==> config.mk <==
export PLATFORM = ihp-sg13g2
export DESIGN_NAME = ontransitdd_1
export DESIGN_NICKNAME = d
export VERILOG_FILES = /design/src/rtl/ontransitdd_1.sv
export SDC_FILE = /design/constraint.sdc
export NUM_CORES = 1
export LEC_CHECK = 0
export BUFFER_PORTS_ARGS = -buffer_cell sg13g2_buf_2
export CAP_MARGIN = 10
export CELL_PAD_IN_SITES_DETAIL_PLACEMENT = 1
export CELL_PAD_IN_SITES_GLOBAL_PLACEMENT = 1
export CORE_AREA = 22 22 85 88
export CTS_BUF_LIST = sg13g2_buf_2
export CTS_CLUSTER_SIZE = 8
export DETAILED_ROUTE_END_ITERATION = 7
export DIE_AREA = 0 0 107 110
export GPL_ROUTABILITY_DRIVEN = 1
export PLACE_DENSITY = 0.59
export SYNTH_ARGS = -nofsm -noshare
export SYNTH_HDL_FRONTEND = slang
export SYNTH_SLANG_ARGS = --single-unit
==> constraint.sdc <==
create_clock -name clk_i -period 1.55 [get_ports clk_i]
set_clock_uncertainty 0.1 [all_clocks]
set_input_delay 0.0775 -clock clk_i [delete_from_list [all_inputs] [get_ports clk_i]]
set_output_delay 0.0775 -clock clk_i [all_outputs]
set_load 0.02 [all_outputs]
==> src/rtl/ontransitdd_1.sv <==
// ontransitdd_1 -- turns a level request into registered start/stop strobes.
//
// A small FSM (IDLE -> RUN -> STOP -> IDLE) tracks the request level and
// emits one-cycle pulses on its transitions:
//   g_o : registered go strobe, high for the cycle after entering RUN
//   s_o : registered stop strobe, high for the cycle after leaving RUN
// Once entered, RUN is held for at least MIN_RUN cycles. STOP always lasts
// exactly one cycle, so a new g_o comes at least two cycles after s_o.
//
// Ports
//   clk_i  : clock; all logic is on the rising edge
//   rst_i  : synchronous reset, active high
//   do_i   : level request (1 = run requested)
//   g_o    : go strobe, 1 cycle wide
//   s_o    : stop strobe, 1 cycle wide
//
// Parameters
//   MIN_RUN : minimum dwell in RUN before exit is allowed (1..255)
//   CNT_W   : dwell counter width; must be able to hold MIN_RUN
//
// Build option
//   ONTRANSITDD_SYNC_EN : when defined, do_i passes through a 2-flop
//   synchronizer (reset to 0) before the FSM. All do->strobe latencies then
//   grow by 2 cycles. When undefined, do_i must already be synchronous to
//   clk_i and is used directly.
module ontransitdd_1 #(
  parameter int unsigned MIN_RUN = 2,
  parameter int unsigned CNT_W   = 8
) (
  input  logic clk_i,
  input  logic rst_i,
  input  logic do_i,
  output logic g_o,
  output logic s_o
);

  typedef enum logic [1:0] {
    IDLE = 2'b00,
    RUN  = 2'b01,
    STOP = 2'b10
  } state_e;

  localparam logic [CNT_W-1:0] MIN_RUN_C = CNT_W'(MIN_RUN);

  state_e           state_q;
  logic [CNT_W-1:0] cnt_q;
  logic             do_q;

`ifdef ONTRANSITDD_SYNC_EN
  // Two-stage synchronizer; sync_q[1] is the resolved request level.
  logic [1:0] sync_q;

  always_ff @(posedge clk_i) begin
    if (rst_i) sync_q <= '0;
    else       sync_q <= {sync_q[0], do_i};
  end

  assign do_q = sync_q[1];
`else
  assign do_q = do_i;
`endif

  // Strobes are cleared every cycle and only set on the transition that
  // produces them, so each one is high for exactly one cycle.
  always_ff @(posedge clk_i) begin
    if (rst_i) begin
      state_q <= IDLE;
      cnt_q   <= '0;
      g_o     <= 1'b0;
      s_o     <= 1'b0;
    end else begin
      g_o <= 1'b0;
      s_o <= 1'b0;
      case (state_q)
        IDLE: begin
          if (do_q) begin
            state_q <= RUN;
            cnt_q   <= CNT_W'(1);
            g_o     <= 1'b1;
          end
        end
        RUN: begin
          // cnt_q counts the cycles already spent in RUN and saturates at
          // MIN_RUN. An early drop of the request is remembered only by its
          // level: if it has come back by the time the dwell is met, no stop.
          if ((cnt_q >= MIN_RUN_C) && !do_q) begin
            state_q <= STOP;
            cnt_q   <= '0;
            s_o     <= 1'b1;
          end else if (cnt_q < MIN_RUN_C) begin
            cnt_q <= cnt_q + 1'b1;
          end
        end
        STOP: begin
          // One mandatory cycle here keeps g_o at least 2 cycles after s_o.
          state_q <= IDLE;
        end
        default: begin
          // Encoding 2'b11 cannot be reached; recover to IDLE quietly.
          state_q <= IDLE;
          cnt_q   <= '0;
        end
      endcase
    end
  end

endmodule

* Yosys cells after proc, flatten, opt, wreduce, memory -nomap -nowiden
Cells that the tools add are included.
Operators by class: equality and inequality tests 5, bitwise operators 3, divide/modulo/power cells 0, multiply operators 0, order comparisons 2, reductions and logical operators 7, shift-type cells 0, multiplexer cells 9, add/subtract/negate cells 1
Operators by type and width (count):
- $mux W8 | 3
- $pmux W8 S3 | 1
- $add A8 B1 Y8 const B | 1
- $ge A8 B2 Y1 const B | 1
- $lt A8 B2 Y1 const B | 1
- $mux W2 | 2
- $ne A2 B2 Y1 const B | 2
- $pmux W2 S2 | 1
- $reduce_or A2 Y1 | 2
- $ne A3 B3 Y1 const B | 1
- $not A1 Y1 | 3
- $reduce_and A3 Y1 | 1
- $eq A2 B1 Y1 const B | 1
- $eq A2 B2 Y1 const B | 1
- $logic_not A2 Y1 | 1
- $mux W1 | 2
- $reduce_and A2 Y1 | 1
- $logic_and A1 B1 Y1 | 1
- $logic_not A1 Y1 | 1
Word-level totals: register bits after elaboration 12, input port bits 3, bits in writable memories 0, memories kept 0, bits in latches 0, memory bits (read-only) 0, word-level logic and storage cells 31

* Longest topological paths before layout
Gate-level depths: netlist of run 1.
word-level depth 4, gate-level depth with buffers 6, depth with buffers taken out 4

* Worst setup path after synthesis of run 1
Ideal clock, no wire load.
path kind register to register, start register cnt_q[2], end register cnt_q[1], required time 1316 ps, setup slack 557 ps, path buffers 1, setup time 134 ps, arrival time 759 ps, cell stages (with the launch flop) 6, cells stage by stage dfrbpq_1 nor4_2 a21oi_1 or3_1 buf_4 nor4_2
Between the ends: word-level cells in the longest chain between the ends 4, elaborated cells on any way between the ends 7, those cells by class 2 x order compare; 1 x eq/ne; 2 x mux; 2 x reduce/logical
RTL lines:
- start, declared | line 46 | logic [CNT_W-1:0] cnt_q;
- start signal, assigned | line 91 | cnt_q <= cnt_q + 1'b1;
- $ge A8 B2 Y1 | line 86 | if ((cnt_q >= MIN_RUN_C) && !do_q) begin
- $logic_and A1 B1 Y1 | line 86
- $ne A3 B3 Y1 (no source line) / $mux W8 (equally long branches)
- $reduce_and A3 Y1 (no source line) / $pmux W8 S3 (equally long branches)
Parallel ways exist; a longest one is shown, timed or not. A chain may end at the register's enable or synchronous reset.

* Final worst setup path of run 1
start input port do_i, end register cnt_q[5]
Between the ends: word-level cells in the longest chain between the ends 4, elaborated cells on any way between the ends 7, those cells by class 2 x eq/ne; 2 x mux; 3 x reduce/logical
RTL lines:
- start, declared | line 32 | input logic do_i,
- $logic_not A1 Y1 | line 86
- $logic_and A1 B1 Y1 | line 86
- $ne A3 B3 Y1 (no source line) / $mux W8 (equally long branches)
- $reduce_and A3 Y1 (no source line) / $pmux W8 S3 (equally long branches)
Parallel ways exist; a longest one is shown, timed or not.

==> impl_metrics.toml, run 1 <==
[status]
status = "finished, final reports clean"

[route]
route.detailed.drc = 0
drtIter0Drc = 41
ant_nets = 0
vias = 495
detail_route.wl_per_cell_um = 19.3
routed_wl_mm = 1.70
dr.pass1.iters = 4
viasPerCell = 5.63

[finish]
diodes = 0
final_cell_mix = "dfrbpq_1 (12), tiehi (12), a21oi_1 (10), inv_1 (7), buf_2 (7)"
layout-drive-gt1-share = 0.114
fin_nets = 93
fillCellCount = 305
area_growth_pct = 15.0

[sta]
setup_tns_ps = 0
period_needed_ps = 1170
grt_setup_unrepaired = "no"
finalCritPeriodShare = 0.755
maxSlewHeadroom = 0.919
drv_fanout = 0
hold_violations = 0
slew_viol_final = 0
worstMarginPinSlew_ps = 202
finalSetupViolations = 0
fmax_ghz = 0.854

[grt]
antenna_found_initial = 0
grt_max_degree = 9
grt_usage = 0.0226
grt_pass1_wl_mm = 2.80
grt_overflow_total = 0
grt_pass1_vias = 498

[pwr]
finalPower_uw = 579
leakage_uw = 0.166
ir_worst_vdd_mv = 1.30
pwr_density_cell_mw_per_mm2 = 448

[critical_path]
crit_type = "primary input to register"
worst_r2r_path_depth = 4
cp_cell_sequence = "dlygate4sd3_1 > buf_2 > nand2b_2 > buf_1 > xnor2_1 > nand4_1 > a21oi_1"
end_kind = "register"
worstPathRequired_ps = 1500
worstReg2RegEnd = "cnt_q[1]$_SDFFE_PP0P_"
crit_fanout = 6
cp-start-kind = "primary input"
worstPathArrival_ps = 1120
reg2reg_setup_slack_ps = 430
r2r_start = "cnt_q[1]$_SDFFE_PP0P_"
slowest_stage = "dlygate4sd3_1"
max_stage_delay_ps = 360

[yosys]
synth_seq_cells = 12
synth_area_leaders = "dfrbpq_1 (52%), a21oi_1 (8.1%), nand3_1 (4.0%)"
synth_largest_area_cell = "dfrbpq_1"
netlist_instances = 68
synth.yosys.warnings = 1
synth-seq-area-share = 0.523
ys_types = 22
netlist.area_leader.share = 0.523
synth_area_per_cell_um2 = 16.5
synth.cell_area_mm2 = 0.00112

[cts]
clk_path_buf_depth = 2
cts_resized = 0
cts_buffers = 3
worstSkewPairLatency_ps = 170
numClockSinks = 12
cts_root_buffer = "buf_2"
htreeDepth = 1
cts_tree = "built"
clk_pin_slew_ps = 70

[hold_path]
hold_path.class = "register to register"
hold_end = "cnt_q[6]$_SDFFE_PP0P_"
hp-start = "cnt_q[6]$_SDFFE_PP0P_"
hold_depth = 2

[placed_design]
dp_hpwl_mm = 1.31
globalplace.congestion = 0.453
port_buffers = 4

[floorplanning]
core_area_mm2 = 0.00404
nWellTaps = 0
fp-row-count = 17
start_util = 0.278
dieArea_mm2 = 0.0118
die_w_um = 107
die_h_um = 110
ios = 5

[flow_run]
drv_cap = 0
## metal layers
metal / vias up / track usage / wire [um] / share of wire
Metal4: 0 / 0 / 41 / 0.024
Metal1: 275 / - / - / -
Metal2: 210 / 0.0588 / 915 / 0.54
Metal5: - / 0 / 0 / 0
Metal3: 10 / 0.0344 / 745 / 0.44
## metrics by stage
stage	utilization	cell area, um^2	setup WS [ps]	instances	hold WS (ps)
final	0.320	1290	379	88	210
after global routing	0.320	1290	305	88	242
after CTS	0.320	1290	385	88	218
after detailed placement	0.301	1220	435	82	151
after global placement	0.301	1220	441	82	154
after floorplan	-	1200	557	79	35.6
## sequential cells by signal, indices dropped and copies added, names as in the netlist
register  flops
cnt_q         8
state_q       2
g_o           1
s_o           1
## power by group
part           internal [uW]  switching, uW  total [uW]
clock network           38.8           61.7         101
logic                   18.7           27.9        46.6
registers                426           6.28         432
## worst max-delay path: cells and delay by family
family / cells / cell delay [ps]
AOI/OAI and AO/OA: 1 / 90
xor gates and xnor gates: 1 / 170
buffers and inverters: 3 / 580
and+or+nand+nor: 2 / 200
## synth_stat cells (all sizes together)
master  number
nor2         4
nor3         2
nand3        5
a21oi       10
nor2b        1
nand4        3
nand2b       3
dfrbpq      12
inv          7
xnor2        1
tiehi        1
nand2        2
and3         1
o21ai        2
and2         2
buf          3
nor4         6
or3          1
or2          2
## cell families after synthesis
family	share of synthesized area
other cells	0.00645
flops	0.523
xor+xnor	0.0129
compound gates	0.0968
simple gates	0.294
buf+inv	0.0677
## how the worst max path moves through the flow
stage | from | to | slack (ps) | depth (start not counted)
final | do_i | cnt_q[5]$_SDFFE_PP0P_ | 380 | 7
after global routing | do_i | cnt_q[5]$_SDFFE_PP0P_ | 310 | 7
after CTS | do_i | cnt_q[5]$_SDFFE_PP0P_ | 380 | 7
after detailed placement | cnt_q[1]$_SDFFE_PP0P_ | cnt_q[1]$_SDFFE_PP0P_ | 440 | 4
after global placement | cnt_q[2]$_SDFFE_PP0P_ | cnt_q[1]$_SDFFE_PP0P_ | 440 | 4
after floorplan | cnt_q[2]$_SDFFE_PP0P_ | cnt_q[1]$_SDFFE_PP0P_ | 560 | 5
## cell type report
cell class	count	area [um^2]	area share
timing repair buffer	9	99.8	0.0771
sequential	12	588	0.454
tie	12	87.1	0.0673
clock buffer	3	27.2	0.0210
multi-input combinational	45	454	0.351
inverter	7	38.1	0.0295
## repair_timing
item / 4_1_cts / 5_1_grt
hold buffers: 3 / 0
setup buffers: 0 / 0
endpoints found under the hold margin: 4 / 0
No activity file was read; power rests on OpenSTA's default activity.
==> run 2: changes to the inputs <==
--- a/config.mk
+++ b/config.mk
@@ -5,6 +5,7 @@
 export SDC_FILE = /design/constraint.sdc
 export NUM_CORES = 1
 export LEC_CHECK = 0
+export ABC_AREA = 1
 export BUFFER_PORTS_ARGS = -buffer_cell sg13g2_buf_2
 export CAP_MARGIN = 10
 export CELL_PAD_IN_SITES_DETAIL_PLACEMENT = 1
@@ -15,7 +16,7 @@
 export DETAILED_ROUTE_END_ITERATION = 7
 export DIE_AREA = 0 0 107 110
 export GPL_ROUTABILITY_DRIVEN = 1
-export PLACE_DENSITY = 0.59
+export PLACE_DENSITY = 0.53
 export SYNTH_ARGS = -nofsm -noshare
 export SYNTH_HDL_FRONTEND = slang
 export SYNTH_SLANG_ARGS = --single-unit
==> constraint.sdc (replaced) <==
create_clock -name clk_i -period 1.2 [get_ports clk_i]
set_clock_uncertainty 0.1 [all_clocks]
set_input_delay 0.06 -clock clk_i [delete_from_list [all_inputs] [get_ports clk_i]]
set_output_delay 0.06 -clock clk_i [all_outputs]
set_load 0.02 [all_outputs]
==> run 2 against run 1 <==
Clock power up 30%. Critical path depth up 1. Total power is 29% higher. Sequential power up 29%. Die area stayed put. Via count shrank 27%. Critical endpoint is now cnt_q[0]$_SDFFE_PP0P_. Largest cell class unchanged. Highest routed layer unchanged.
==> impl_metrics.toml, run 2 <==
[route]
detail_route.wl_per_cell_um = 17.8
route.detailed.drc = 0
vias = 362
dr.pass1.iters = 2
viasPerCell = 4.96
routed_wl_mm = 1.30
ant_nets = 0
drtIter0Drc = 7

[critical_path]
max_stage_delay_ps = 210
startpoint = "cnt_q[1]$_SDFFE_PP0P_"
cp_cell_sequence = "nor2_2 > nand2_2 > nor2_2 > nor3_2 > nor2b_2 > inv_2 > nand2_2 > nor2b_2"
cp-start-kind = "register"
worstPathRequired_ps = 1160
path_delay_family = "simple AND/OR/NAND/NOR gates"
crit_buf_inv = 1
crit_type = "register to register"
r2r_start = "cnt_q[1]$_SDFFE_PP0P_"
slowest_stage = "dfrbpq_1"
crit_fanout = 6
end_kind = "register"
worstPathArrival_ps = 910

[yosys]
synth.cell_area_um2 = 982
synth_area_leaders = "dfrbpq_1 (60%), and3_1 (6.5%), nor2_2 (5.5%)"
synth_area_per_cell_um2 = 18.2
synth-seq-area-share = 0.599
netlist_instances = 54
synth.yosys.warnings = 1
netlist.area_leader.share = 0.599
synth_common_cells = "dfrbpq_1 (12), inv_1 (6), and3_1 (5), nor2_2 (5)"
synth_largest_area_cell = "dfrbpq_1"
synth_seq_cells = 12
synth_most_common_cell = "dfrbpq_1"
ys_types = 16
synth-main-ff-cell = "dfrbpq_1"

[finish]
largest_register = "cnt_q"
fin_nets = 78
diodes = 0
final_area_mm2 = 0.00114
multiInputGateArea_um2 = 325
final_cell_mix = "dfrbpq_1 (12), tiehi (12), buf_2 (7), inv_1 (6)"
area_growth_pct = 16.3
reg_top3 = "cnt_q x8, state_q x2"
ff_latch_area_um2 = 588
fillCellCount = 302
largest_reg_flops = 8
layout-drive-gt1-share = 0.301
finalNonFillerCells = 73

[cts]
worstSkewPairLatency_ps = 170
htreeDepth = 1
cts_tree = "built"
numClockSinks = 12
clk_path_buf_depth = 2
clk_pin_slew_ps = 70
cts_root_buffer = "buf_2"
cts_buffers = 3

[floorplanning]
core_area_mm2 = 0.00404
fp-row-count = 17
die_h_um = 110
nWellTaps = 0
start_util = 0.243
ios = 5
dieArea_mm2 = 0.0118
die_w_um = 107

[sta]
worstMarginPinSlew_ps = 135
holdWs_ps = 24.4
setup_tns_ps = 0
finalCritPeriodShare = 0.799
drv_fanout = 0
hold_violations = 0
fmax_ghz = 1.04
slew_viol_final = 0
period_needed_ps = 959
finalSetupViolations = 0
grt_setup_unrepaired = "no"
maxSlewHeadroom = 0.946

[hold_path]
hp-start = "do_i"
hold_path.class = "primary input to register"

[pwr]
pwr_density_cell_mw_per_mm2 = 656
ir_worst_vdd_mv = 1.73
leakage_uw = 0.178

[grt]
grt_max_degree = 9
grt_pass1_vias = 415
grt_pass1_wl_mm = 2.27
antenna_found_initial = 0
grt_overflow_total = 0
grt_usage = 0.0192

[placed_design]
dp_cells = 69
dp_hpwl_mm = 1.05
port_buffers = 4
postPlaceCellArea_mm2 = 0.00110
globalplace.congestion = 0.453

[status]
status = "finished, final reports clean"

[flow_run]
drv_cap = 0
==> run 2: cell count changes in the layout (fill, tap and decap cells not counted), sizes merged, moves of 4 or more <==
cell / before / now
nand2: 2 / 6
and3: 1 / 5
nor4: 6 / 0
a21oi: 10 / 3
==> run 2: layout make-up <==
type | instances | area share
multi-input cells | 31 | 0.285
inverters | 10 | 0.0541
repair buffers | 5 | 0.0461
clock buffers | 3 | 0.0238
tie cells | 12 | 0.0763
flip-flops and latches | 12 | 0.515
==> run 2: what timing repair did <==
| item | 4_1_cts | 5_1_grt |
|---|---|---|
| hold buffers | 1 | 0 |
| resized for setup | 0 | 0 |
| endpoints found under the setup margin | 0 | 0 |
| setup buffers | 0 | 0 |
| endpoints found under the hold margin | 4 | 0 |
==> run 2: logic make-up (layout without fill, tap and decap cells) <==
group,after synthesis,count (layout),share of synthesized area
AO/OA/AOI/OAI,5,5,0.0499
buffers and inverters,10,18,0.0628
flip-flops,12,12,0.599
other,1,12,0.00739
AND/OR/NAND/NOR,26,26,0.281
==> run 2: report_power, final <==
group	total [uW]	switching, uW	internal [uW]
clock network	131	80.9	50.1
logic	61.7	38.4	23.3
registers	556	3.91	552
total	749	123	625
==> run 2: path summary, 6_finish.rpt <==
path	slack [ps]	endpoint	cells past startpoint
worst min register to register	200	cnt_q[6]$_SDFFE_PP0P_	1
worst min-delay path	20	g_o$_SDFF_PP0_	3
worst max register to register	240	cnt_q[0]$_SDFFE_PP0P_	8
worst max-delay path	240	cnt_q[0]$_SDFFE_PP0P_	8
==> run 2: per-layer routing <==
metal   global-route usage  routed length, um  vias up
Metal5                   0                  0        -
Metal4                   0                  2        0
Metal3              0.0283                554        2
Metal2              0.0511                744      152
Metal1                   -                  -      208
==> run 2: worst min-delay path, stage by stage <==
cell	delay, ps
buf_2	60
inv_1	70
nor3_1	70
==> run 2: stage by stage <==
step / power (uW) / setup slack, ps / utilization
6_report: 749 / 241 / 0.282
5_1_grt: 781 / 156 / 0.282
4_1_cts: 756 / 228 / 0.282
3_5_place_dp: 627 / 256 / 0.272
3_3_place_gp: 627 / 249 / 0.272
2_1_floorplan: 611 / 348 / -
==> run 3: changes to the inputs <==
--- a/config.mk
+++ b/config.mk
@@ -5,7 +5,7 @@
 export SDC_FILE = /design/constraint.sdc
 export NUM_CORES = 1
 export LEC_CHECK = 0
-export ABC_AREA = 1
+export ABC_AREA = 0
 export BUFFER_PORTS_ARGS = -buffer_cell sg13g2_buf_2
 export CAP_MARGIN = 10
 export CELL_PAD_IN_SITES_DETAIL_PLACEMENT = 1
@@ -16,7 +16,7 @@
 export DETAILED_ROUTE_END_ITERATION = 7
 export DIE_AREA = 0 0 107 110
 export GPL_ROUTABILITY_DRIVEN = 1
-export PLACE_DENSITY = 0.53
+export PLACE_DENSITY = 0.61
 export SYNTH_ARGS = -nofsm -noshare
 export SYNTH_HDL_FRONTEND = slang
 export SYNTH_SLANG_ARGS = --single-unit
==> constraint.sdc (replaced) <==
create_clock -name clk_i -period 0.8 [get_ports clk_i]
set_clock_uncertainty 0.1 [all_clocks]
set_input_delay 0.04 -clock clk_i [delete_from_list [all_inputs] [get_ports clk_i]]
set_output_delay 0.04 -clock clk_i [all_outputs]
set_load 0.02 [all_outputs]
==> run 3 against run 2 <==
Wire length grew 72%. Global-route usage up 0.84 points. Clock power is 76% higher. Sequential power increased by 49%. Non-clock buffer count increased by 25. Count of clock-buffer cells in the layout rose by 1. The flow now finishes with violations (negative setup slack).
==> impl_metrics.toml, run 3 (synthesized netlist as in run 1, its figures left out) <==
[floorplanning]
dieArea_mm2 = 0.0118
fp-row-count = 17
die_w_um = 107
nWellTaps = 0
core_area_mm2 = 0.00404
start_util = 0.278
die_h_um = 110
ios = 5

[finish]
mostFrequentLayoutCell = "buf_1"
final_cell_mix = "buf_1 (20), tiehi (12), dfrbpq_1 (10), buf_2 (9), inv_1 (7)"
layout-drive-gt1-share = 0.264
reg_top3 = "cnt_q x8, state_q x2"
multiInputGateArea_um2 = 524
diodes = 0
largest_register = "cnt_q"
fin_nets = 114
largest_reg_flops = 8
final_area_mm2 = 0.00158
utilization = 0.391
fillCellCount = 302
ff_latch_area_um2 = 591
area_growth_pct = 40.3

[status]
failed_checks = "negative setup slack"
status = "complete, but fails checks"

[sta]
finalWorstSetupSlack_ps = -223
period_needed_ps = 1020
hold_violations = 0
fmax_ghz = 0.978
grt_setup_unrepaired = "yes"
slew_viol_final = 0
drv_fanout = 0
maxSlewHeadroom = 0.920
finalSetupViolations = 11
finalCritPeriodShare = 1.28
setup_tns_ps = -2020
worstMarginPinSlew_ps = 201

[critical_path]
worstPathRequired_ps = 750
cp_cell_sequence = "nor4_2 > a21oi_1 > or3_1 > buf_8 > a21oi_2"
slowest_stage = "dfrbpq_2"
worstPathArrival_ps = 970
max_stage_delay_ps = 200
cp-start-kind = "register"
end_kind = "register"
crit_fanout = 6
crit_type = "register to register"

[route]
route.detailed.drc = 0
viasPerCell = 5.47
dr.pass1.iters = 4
routed_wl_mm = 2.23
detail_route.wl_per_cell_um = 20.3
drtIter0Drc = 61
vias = 602
ant_nets = 0

[grt]
grt_max_degree = 8
antenna_found_initial = 0
grt_usage = 0.0276
grt_overflow_total = 0
grt_pass1_wl_mm = 3.51
grt_pass1_vias = 593

[pwr]
leakage_uw = 0.149
ir_worst_vdd_mv = 2.49
pwr_density_cell_mw_per_mm2 = 767

[flow_run]
drv_cap = 0

[placed_design]
postPlaceCellArea_mm2 = 0.00138
globalplace.congestion = 0.453
dp_hpwl_mm = 1.65
port_buffers = 4

[cts]
numClockSinks = 12
cts_root_buffer = "buf_2"
cts_buffers = 3
htreeDepth = 1
clk_path_buf_depth = 2
worstSkewPairLatency_ps = 180
clk_pin_slew_ps = 80
cts_tree = "built"

[hold_path]
hold_path.class = "primary input to register"
==> run 3: changes by cell type in the layout (fill, tap and decap cells not counted), moves of 4 or more <==
cell	delta
nor4_2	+5
and3_1	-4
inv_2	-4
buf_1	+20
nor2_2	-4
buf_8	+4
a21oi_2	+6
==> run 3: final timing paths <==
check	slack [ps]	end	from	cells after the start
worst max-delay path	-220	cnt_q[2]$_SDFFE_PP0P_	cnt_q[3]$_SDFFE_PP0P_	5
worst min-delay path	10	state_q[0]$_SDFFE_PP0P_	do_i	4
worst max register to register	-220	cnt_q[2]$_SDFFE_PP0P_	cnt_q[3]$_SDFFE_PP0P_	5
worst min register to register	250	cnt_q[5]$_SDFFE_PP0P_	cnt_q[4]$_SDFFE_PP0P_	2
==> run 3: timing repair <==
action	4_1_cts	5_1_grt
pin swaps	4	4
endpoints found under the hold margin	3	0
setup buffers	2	0
gates cloned	0	0
resized for setup	9	10
endpoints found under the setup margin	11	11
hold buffers	1	0
==> run 3: power breakdown <==
group	total (uW)	switching, uW	internal [uW]
combinational	148	77.6	70.5
sequential	831	8.42	823
clock	231	132	99.0
total	1210	218	992
==> run 3: area by class of cell <==
class,count,share of cell area
flip-flops and latches,12,0.375
clock buffers,4,0.0230
inverters,7,0.0241
tie cells,12,0.0552
repair buffers,30,0.191
multi-input cells,45,0.332
==> run 3: per-stage QoR <==
| stage | hold WS, ps | worst slack (ps) | instances | total power, uW |
|---|---|---|---|---|
| finish | 14.7 | -223 | 110 | 1210 |
| floorplan | -1.86 | -180 | 79 | 920 |
| detailed placement | 120 | -242 | 103 | 956 |
| global placement | 115 | -205 | 103 | 954 |
| CTS | 9.28 | -223 | 110 | 1200 |
| global route | 24.3 | -291 | 110 | 1250 |
==> run 3: metal layers <==
layer / GRT usage / wire (um) / part of all wire / vias to the layer above
Metal4: 0 / 66 / 0.030 / 0
Metal2: 0.0743 / 1270 / 0.57 / 264
Metal1: - / - / - / 317
Metal5: 0 / 0 / 0 / -
Metal3: 0.0398 / 900 / 0.40 / 21
==> run 3: critical path: cells and delay by family (launching register included) <==
kind	cells	cell delay [ps]
and+or+nand+nor	2	360
AOI/OAI and AO/OA	2	140
DFF	1	200
buffers and inverters	1	110
